===== src/rtl/cbit_frame_loader_icc.sv =====
// Serial frame loader: shifts NBITS config bits in and commits them atomically to cbit/cbitb.
// Optional even-parity stage on each frame is enabled by defining CFG_PARITY_CHECK_EN.
module cbit_frame_loader_icc #(
  parameter int NBITS = 6
) (
  input  logic             i_clk,
  input  logic             i_rst,
  input  logic             i_start,
  input  logic             i_sdi,
  input  logic             i_sdi_valid,
  output logic             o_sdi_ready,
  output logic             o_sdo,
  output logic [NBITS-1:0] o_cbit,
  output logic [NBITS-1:0] o_cbitb,
  output logic             o_prog,
  output logic             o_done,
  output logic             o_err
);

  localparam int CW = $clog2(NBITS + 1);
  localparam logic [CW-1:0] LAST_BIT = CW'(NBITS - 1);

  typedef enum logic [2:0] {IDLE, SHIFT, CHECK, COMMIT, ERROR} state_t;

  state_t           r_state;
  logic [NBITS-1:0] r_shift_reg;
  logic [CW-1:0]    r_bit_cnt;
  logic [NBITS-1:0] r_cbit;
  logic             r_prog;
  logic             r_done;
  logic             r_sdi_ready;
  logic             w_xfer;
`ifdef CFG_PARITY_CHECK_EN
  logic             r_err;
`endif

  assign w_xfer = i_sdi_valid & r_sdi_ready;

  always_ff @(posedge i_clk or posedge i_rst) begin
    if (i_rst) begin
      r_state     <= IDLE;
      r_shift_reg <= '0;
      r_bit_cnt   <= '0;
      r_cbit      <= '0;
      r_prog      <= 1'b1;
      r_done      <= 1'b0;
      r_sdi_ready <= 1'b0;
`ifdef CFG_PARITY_CHECK_EN
      r_err       <= 1'b0;
`endif
    end else begin
      r_done <= 1'b0;
      case (r_state)
        IDLE: begin
          if (i_start) begin
            r_state     <= SHIFT;
            r_bit_cnt   <= '0;
            r_prog      <= 1'b1;
            r_sdi_ready <= 1'b1;
`ifdef CFG_PARITY_CHECK_EN
            r_err       <= 1'b0;
`endif
          end
        end
        SHIFT: begin
          // start has priority over a bit offered in the same cycle
          if (i_start) begin
            r_bit_cnt <= '0;
          end else if (w_xfer) begin
            r_shift_reg <= {r_shift_reg[NBITS-2:0], i_sdi};
            r_bit_cnt   <= r_bit_cnt + CW'(1);
            if (r_bit_cnt == LAST_BIT) begin
`ifdef CFG_PARITY_CHECK_EN
              r_state     <= CHECK;
`else
              r_state     <= COMMIT;
              r_sdi_ready <= 1'b0;
`endif
            end
          end
        end
`ifdef CFG_PARITY_CHECK_EN
        CHECK: begin
          if (i_start) begin
            r_state   <= SHIFT;
            r_bit_cnt <= '0;
            r_err     <= 1'b0;
          end else if (w_xfer) begin
            r_sdi_ready <= 1'b0;
            if ((^r_shift_reg ^ i_sdi) == 1'b0) begin
              r_state <= COMMIT;
            end else begin
              r_state <= ERROR;
              r_err   <= 1'b1;
            end
          end
        end
        ERROR: begin
          if (i_start) begin
            r_state     <= SHIFT;
            r_bit_cnt   <= '0;
            r_err       <= 1'b0;
            r_sdi_ready <= 1'b1;
          end
        end
`endif
        COMMIT: begin
          r_cbit      <= r_shift_reg;
          r_prog      <= 1'b0;
          r_done      <= 1'b1;
          r_sdi_ready <= 1'b0;
          r_state     <= IDLE;
        end
        default: begin
          r_state     <= IDLE;
          r_sdi_ready <= 1'b0;
        end
      endcase
    end
  end

  // cbitb is derived from the same register so it can never disagree with cbit
  assign o_cbit      = r_cbit;
  assign o_cbitb     = ~r_cbit;
  assign o_sdo       = r_shift_reg[NBITS-1];
  assign o_prog      = r_prog;
  assign o_done      = r_done;
  assign o_sdi_ready = r_sdi_ready;
`ifdef CFG_PARITY_CHECK_EN
  assign o_err       = r_err;
`else
  assign o_err       = 1'b0;
`endif

endmodule


===== config.mk =====
export PLATFORM = ihp-sg13g2
export DESIGN_NAME = cbit_frame_loader_icc
export DESIGN_NICKNAME = d
export VERILOG_FILES = /design/src/rtl/cbit_frame_loader_icc.sv
export SDC_FILE = /design/constraint.sdc
export NUM_CORES = 1
export LEC_CHECK = 0
export ABC_AREA = 1
export BUFFER_PORTS_ARGS = -buffer_cell sg13g2_buf_2
export CAP_MARGIN = 20
export CORE_AREA = 22 22 85 88
export CTS_CLUSTER_DIAMETER = 100
export DETAILED_ROUTE_END_ITERATION = 12
export DIE_AREA = 0 0 107 110
export GPL_TIMING_DRIVEN = 0
export PLACE_DENSITY = 0.71
export SLEW_MARGIN = 20
export SYNTH_ARGS = -nofsm -noshare
export SYNTH_HDL_FRONTEND = slang
export SYNTH_SLANG_ARGS = --single-unit

===== constraint.sdc =====
create_clock -name i_clk -period 0.9 [get_ports i_clk]
set_input_delay 0.18 -clock i_clk [delete_from_list [all_inputs] [get_ports i_clk]]
set_output_delay 0.18 -clock i_clk [all_outputs]
set_load 0.005 [all_outputs]

==> reports/results.tsv, run 1 <==
stage	metric	value	unit
cells_and_area	layout_common_cells	sg13g2_nand2_1 (26), sg13g2_buf_2 (26), sg13g2_inv_1 (18), sg13g2_dfrbpq_1 (18), sg13g2_o21ai_1 (13)	
power_and_ir_drop	power	1.54	mW
synth	synth-seq-area-share	0.607	
cells_and_area	antenna-diode-count	0	
floorplan	initial_core_util	0.400	
critical_path	timing.critical_path.arrival	0.89	ns
critical_path	worst-path-max-fanout	8	
floorplan	die_area	11800	µm²
placement	preCtsSetupSlack	-0.0691	ns
placement	finalWeightedCongestion	0.479	
cells_and_area	design.final.nets	143	
clock_tree	worst_skew_pair.late_latency	0.19	ns
placement	port_buffers	20	
power_and_ir_drop	vdd_drop_max	0.00380	V
cells_and_area	filler_cell_count	253	
floorplan	n_tap_cell	0	
cells_and_area	areaGrowthSynthToFinish	19.2	%
timing	setup_slack	0.0703	ns
critical_path	timing.critical_path.to_type	flop	
detailed_routing	metal4WireLength	6	µm
cells_and_area	drive_above_1_share	0.272	
critical_path	critical_path_required	0.96	ns
outcome	status	finished clean	
detailed_routing	wl_metal3	1270	µm
detailed_routing	drc	0	
detailed_routing	ant_nets	0	
global_routing	wire_length_of_the_first_global_routing_pass	4400	µm
cells_and_area	multi_input_combinational_cell_area	495	µm²
critical_path	critical_path_class	reg -> reg	
clock_tree	cts_htree_levels	2	
timing	clock.fmax	1210	MHz
detailed_routing	avg_vias_per_cell	5.02	
synth	synthCells	102	
clock_tree	clock_tree.root_cell	sg13g2_buf_2	
power_and_ir_drop	p_per_area	800	nW/µm²
detailed_routing	drt_iter0_markers	52	
global_routing	grt_max_degree	9	
detailed_routing	routedLengthmetal2	1580	µm
clock_tree	clk_pin_slew_worst_paths	0.05	ns
global_routing	metal2_usage	0.0899	
clock_tree	cts_tree	done	
timing	unrepaired_setup_endpoints_after_global_routing	no	
synth	post_synth.cell_area_avg	15.8	µm²
clock_tree	clock_path_buffers	2	
timing	slew-limit-headroom	0.905	
timing	skew	0.00468	ns
critical_path	start_kind	flop	
synth	yosys.cell_types.count	18	
synth	synthesis.area	1610	µm²
detailed_routing	route.final.wire_length	2850	µm
cells_and_area	seq_area	983	µm²
timing	maxSlewViolCount	0	
timing	hold_violations_final	0	
global_routing	gr-usage-all-layers	0.0358	
synth	synth.ff_latch_count	20	
run	cap_violations	0	
global_routing	grt_pass1_vias	695	
placement	hpwl	2230	µm
timing	pins_over_their_fanout_limit	0	
synth	syn_nets	107	
detailed_routing	drt_first_pass_iters	4	
power_and_ir_drop	static-leakage-power	139	nW
floorplan	placement_rows	17	
timing	clock_period_minus_worst_slack	0.830	ns
synth	yosys_warnings	1	
global_routing	globalRoutemetal4Util	0	
floorplan	die_width	107	µm
floorplan	ioPinCount	22	
clock_tree	cts-buffers-inserted	5	
global_routing	grt_util_metal3	0.0567	
clock_tree	cts.hold.buffers_added	0	
timing	worst-slew-pin-transition	0.238	ns
global_routing	grt_busiest_layer	Metal2	
hold_path	hold_class	in -> reg	
detailed_routing	num_vias	683	
floorplan	die_y	110	µm
clock_tree	cts.sink_count	20	
floorplan	area_of_the_placeable_core	4040	µm²
detailed_routing	wire_per_inst	21.0	µm
timing	setup_viol_count_final	0	
timing	layout_worst_path_cycle_share	0.922	
global_routing	antenna_found_initial	0	
global_routing	global_route.overflow_total	0	
critical path, cell delays in order, from the launching register on:
cell and delay, ns:
sg13g2_dfrbpq_2 0.22, sg13g2_inv_4 0.04, sg13g2_nand2_2 0.05, sg13g2_nor2_2 0.08, sg13g2_nand2_2 0.06, sg13g2_buf_4 0.08, sg13g2_buf_4 0.09, sg13g2_o21ai_1 0.09
final timing paths:
| path | startpoint | endpoint | slack, ns | depth (start not counted) |
|---|---|---|---|---|
| max reg2reg | r_state[1]$_DFFE_PP0P_ | r_shift_reg[2]$_DFFE_PP0P_ | 0.07 | 7 |
| min reg2reg | r_shift_reg[3]$_DFFE_PP0P_ | r_shift_reg[3]$_DFFE_PP0P_ | 0.30 | 2 |
| max | r_state[1]$_DFFE_PP0P_ | r_shift_reg[2]$_DFFE_PP0P_ | 0.07 | 7 |
| min | i_sdi | r_shift_reg[0]$_DFFE_PP0P_ | 0.18 | 3 |
| max in group asynchronous | i_rst | o_cbit[3]$_DFFE_PP0P_ | 0.20 | 4 |
| min in group asynchronous | i_rst | r_shift_reg[4]$_DFFE_PP0P_ | 0.39 | 3 |
metal layers:
metal,part of all wire,up-vias
Metal4,0.0021,0
Metal1,-,390
Metal2,0.55,290
Metal3,0.45,3
Metal5,0,-
metrics by stage:
step / instance area (µm²) / hold slack (ns) / cells / setup TNS (ns) / util
after detailed placement: 1830 / 0.284 / 127 / -0.492 / 0.454
after CTS: 1890 / 0.174 / 133 / 0 / 0.467
final: 1930 / 0.178 / 136 / 0 / 0.476
after global routing: 1930 / 0.187 / 136 / 0 / 0.476
after global placement: 1800 / 0.279 / 122 / -0.183 / 0.445
after floorplan: 1610 / 0.268 / 102 / 0 / -
final cells by class:
cell class	count	share of cell area
sequential	20	0.511
multi-input combinational	59	0.257
timing repair buffer	29	0.132
inverter	19	0.0566
clock buffer	5	0.0236
buffer	3	0.0160
tie	1	0.00377
cells in the mapped netlist:
| cell | instances | share of area |
|---|---|---|
| sg13g2_nor2_1 | 5 | 0.022 |
| sg13g2_buf_4 | 1 | 0.0090 |
| sg13g2_nand2_2 | 3 | 0.020 |
| sg13g2_a21oi_1 | 2 | 0.011 |
| sg13g2_o21ai_1 | 13 | 0.073 |
| sg13g2_nand2_1 | 28 | 0.13 |
| sg13g2_nand3_1 | 2 | 0.011 |
| sg13g2_inv_4 | 1 | 0.0067 |
| sg13g2_buf_1 | 1 | 0.0045 |
| sg13g2_nand2b_1 | 1 | 0.0056 |
| sg13g2_nor3_1 | 2 | 0.011 |
| sg13g2_nor2b_1 | 1 | 0.0056 |
| sg13g2_xor2_1 | 1 | 0.0090 |
| sg13g2_nor2_2 | 1 | 0.0067 |
| sg13g2_dfrbpq_1 | 20 | 0.61 |
| sg13g2_tielo | 1 | 0.0045 |
| sg13g2_inv_1 | 18 | 0.061 |
| sg13g2_buf_2 | 1 | 0.0056 |
where the power goes:
part / switching (mW) / internal [mW]
combinational: 0.0334 / 0.0211
clock: 0.168 / 0.110
sequential: 0.0113 / 1.20
total: 0.213 / 1.33
cells by family after synthesis:
family / count (synthesis) / share of synthesized area
AO/OA/AOI/OAI: 15 / 0.0843
XOR/XNOR: 1 / 0.00899
buffers and inverters: 22 / 0.0865
flip-flops: 20 / 0.607
other: 1 / 0.00449
AND/OR/NAND/NOR: 43 / 0.209
timing repair:
item	CTS	global route
gates resized for setup	2	4
pin swaps	1	1
setup buffers	1	3
setup endpoints to repair	10	11
(Power assumes the default switching activity.)
==> run 2: changes to the inputs <==
--- a/config.mk
+++ b/config.mk
@@ -14,6 +14,7 @@
 export DIE_AREA = 0 0 107 110
 export GPL_TIMING_DRIVEN = 0
 export PLACE_DENSITY = 0.71
+export RECOVER_POWER = 25
 export SLEW_MARGIN = 20
 export SYNTH_ARGS = -nofsm -noshare
 export SYNTH_HDL_FRONTEND = slang
==> reports/results.tsv, run 2 (synthesized netlist as in run 1, its figures left out) <==
stage	metric	value	unit
global_routing	gr-usage-all-layers	0.0358	
power_and_ir_drop	static-leakage-power	139	nW
power_and_ir_drop	p_per_area	806	nW/µm²
critical_path	timing.critical_path.arrival	0.89	ns
floorplan	die_width	107	µm
placement	placed_instance_area	1830	µm²
detailed_routing	drt_first_pass_iters	4	
global_routing	wire_length_of_the_first_global_routing_pass	4400	µm
cells_and_area	drive_above_1_share	0.221	
outcome	status	finished clean	
floorplan	placement_rows	17	
cells_and_area	areaGrowthSynthToFinish	18.4	%
detailed_routing	drt_iter0_markers	44	
clock_tree	cts.sink_count	20	
clock_tree	cts.hold.buffers_added	0	
timing	pins_over_their_fanout_limit	0	
global_routing	grt_pass1_vias	695	
critical_path	timing.critical_path.slowest_stage_cell	sg13g2_dfrbpq_2	
critical_path	critical_path_required	0.96	ns
cells_and_area	filler_cell_count	255	
timing	clock_period_minus_worst_slack	0.830	ns
global_routing	antenna_found_initial	0	
global_routing	global_route.overflow_total	0	
floorplan	ioPinCount	22	
clock_tree	clk_pin_slew_worst_paths	0.05	ns
timing	worst-slew-pin-transition	0.236	ns
placement	hpwl	2230	µm
critical_path	worst_r2r_endpoint	r_shift_reg[2]$_DFFE_PP0P_	
timing	setup_viol_count_final	0	
clock_tree	worst_skew_pair.late_latency	0.19	ns
placement	finalWeightedCongestion	0.479	
critical_path	regToRegStartpoint	r_state[1]$_DFFE_PP0P_	
run	cap_violations	0	
floorplan	die_y	110	µm
clock_tree	cts_htree_levels	2	
cells_and_area	finalCoreUtilization	0.473	
timing	slew-limit-headroom	0.906	
clock_tree	cts-buffers-inserted	5	
detailed_routing	wire_per_inst	20.9	µm
cells_and_area	seq_area	983	µm²
power_and_ir_drop	switching_share	0.139	
detailed_routing	num_vias	684	
hold_path	hold-path-endpoint	r_shift_reg[0]$_DFFE_PP0P_	
critical_path	timing.critical_path.to_type	flop	
critical_path	worst_path_cell_chain	inv_4 > nand2_2 > nor2_2 > nand2_2 > buf_4 > buf_4 > o21ai_1	
clock_tree	clock_path_buffers	2	
critical_path	worst_r2r_path_depth	7	
power_and_ir_drop	seqPwrFrac	0.783	
power_and_ir_drop	p_clk_frac	0.182	
power_and_ir_drop	switchingPower	0.214	mW
cells_and_area	multi_input_combinational_cell_area	495	µm²
cells_and_area	mostFrequentLayoutCell	sg13g2_nand2_1	
detailed_routing	avg_vias_per_cell	5.03	
detailed_routing	ant_nets	0	
clock_tree	clock_tree.root_cell	sg13g2_buf_2	
timing	clock.fmax	1200	MHz
critical_path	critical_path_class	reg -> reg	
timing	layout_worst_path_cycle_share	0.923	
placement	port_buffers	20	
power_and_ir_drop	vdd_drop_max	0.00380	V
timing	skew	0.00472	ns
critical_path	timing.reg2reg.setup_slack	0.07	ns
critical_path	cpPeakStageDelay	0.22	ns
detailed_routing	drc	0	
power_and_ir_drop	share_comb_of_total_power	0.035	
cells_and_area	antenna-diode-count	0	
critical_path	start_kind	flop	
cells_and_area	design.final.nets	143	
detailed_routing	route.final.wire_length	2850	µm
clock_tree	cts_tree	done	
floorplan	n_tap_cell	0	
floorplan	area_of_the_placeable_core	4040	µm²
critical_path	worst-path-max-fanout	8	
power_and_ir_drop	power.internal	1.33	mW
cells_and_area	fin_area	1910	µm²
hold_path	min_from	i_sdi	
timing	hold_violations_final	0	
timing	unrepaired_setup_endpoints_after_global_routing	no	
timing	maxSlewViolCount	0	
floorplan	initial_core_util	0.400	
global_routing	grt_max_degree	9	
floorplan	die_area	11800	µm²
cells_and_area	layout_common_cells	sg13g2_nand2_1 (26), sg13g2_buf_2 (19), sg13g2_inv_1 (18), sg13g2_dfrbpq_1 (18), sg13g2_buf_1 (16)	
hold_path	timing.hold.worst_path_depth	3	
hold_path	hold_class	in -> reg	
run 2: changes by cell type in the layout (fill, tap and decap cells not counted):
cell,delta
sg13g2_buf_1,+7
sg13g2_buf_2,-7
run 2: area by class of cell:
type                    instances  area share
flip-flops and latches         20       0.514
multi-input cells              59       0.259
inverters                      19      0.0569
tie cells                       1     0.00380
repair buffers                 29       0.126
clock buffers                   5      0.0237
plain buffers                   3      0.0161
run 2: worst max path at each step:
| stage | from | cells past startpoint | endpoint |
|---|---|---|---|
| after detailed placement | r_state[1]$_DFFE_PP0P_ | 7 | r_shift_reg[1]$_DFFE_PP0P_ |
| after global routing | r_state[1]$_DFFE_PP0P_ | 7 | r_shift_reg[2]$_DFFE_PP0P_ |
| after CTS | r_state[0]$_DFFE_PP0P_ | 4 | o_cbit[3]$_DFFE_PP0P_ |
| after floorplan | i_rst | 1 | o_cbit[0]$_DFFE_PP0P_ |
| after global placement | i_rst | 2 | r_state[1]$_DFFE_PP0P_ |
| final | r_state[1]$_DFFE_PP0P_ | 7 | r_shift_reg[2]$_DFFE_PP0P_ |
run 2: worst max-delay path: cells and delay by family (launching register included):
family | cells | cell delay (ns)
flip-flops | 1 | 0.22
AO/OA/AOI/OAI | 1 | 0.09
buffers and inverters | 3 | 0.21
AND/OR/NAND/NOR | 3 | 0.19
run 2: metrics by stage:
stage | std cells | setup WS, ns | total power [mW] | TNS [ns] | hold WS [ns]
after floorplan | 102 | 0.175 | 1.26 | 0 | 0.268
final | 136 | 0.0695 | 1.54 | 0 | 0.177
after global routing | 136 | 0.00207 | 1.59 | 0 | 0.187
after global placement | 122 | -0.0115 | 1.27 | -0.183 | 0.279
after CTS | 133 | 0.0107 | 1.55 | 0 | 0.174
after detailed placement | 127 | -0.0691 | 1.28 | -0.492 | 0.284
run 2: per-layer routing:
| layer | routed length, µm | part of all wire | GRT usage |
|---|---|---|---|
| Metal5 | 0 | 0 | 0 |
| Metal4 | 13 | 0.0046 | 0 |
| Metal3 | 1270 | 0.45 | 0.0567 |
| Metal2 | 1560 | 0.55 | 0.0899 |
run 2: what timing repair did:
| action | 4_1_cts | 5_1_grt |
|---|---|---|
| pin swaps | 1 | 1 |
| endpoints found under the setup margin | 10 | 11 |
| resized for setup | 2 | 4 |
| setup buffers | 1 | 3 |
run 2: power groups by stage:
stage,registers [mW],logic [mW],clock network [mW]
6_report,1.21,0.0546,0.280
5_1_grt,1.21,0.0626,0.322
4_1_cts,1.20,0.0548,0.292
3_5_place_dp,1.22,0.0540,0
3_3_place_gp,1.22,0.0476,0
2_1_floorplan,1.22,0.0353,0
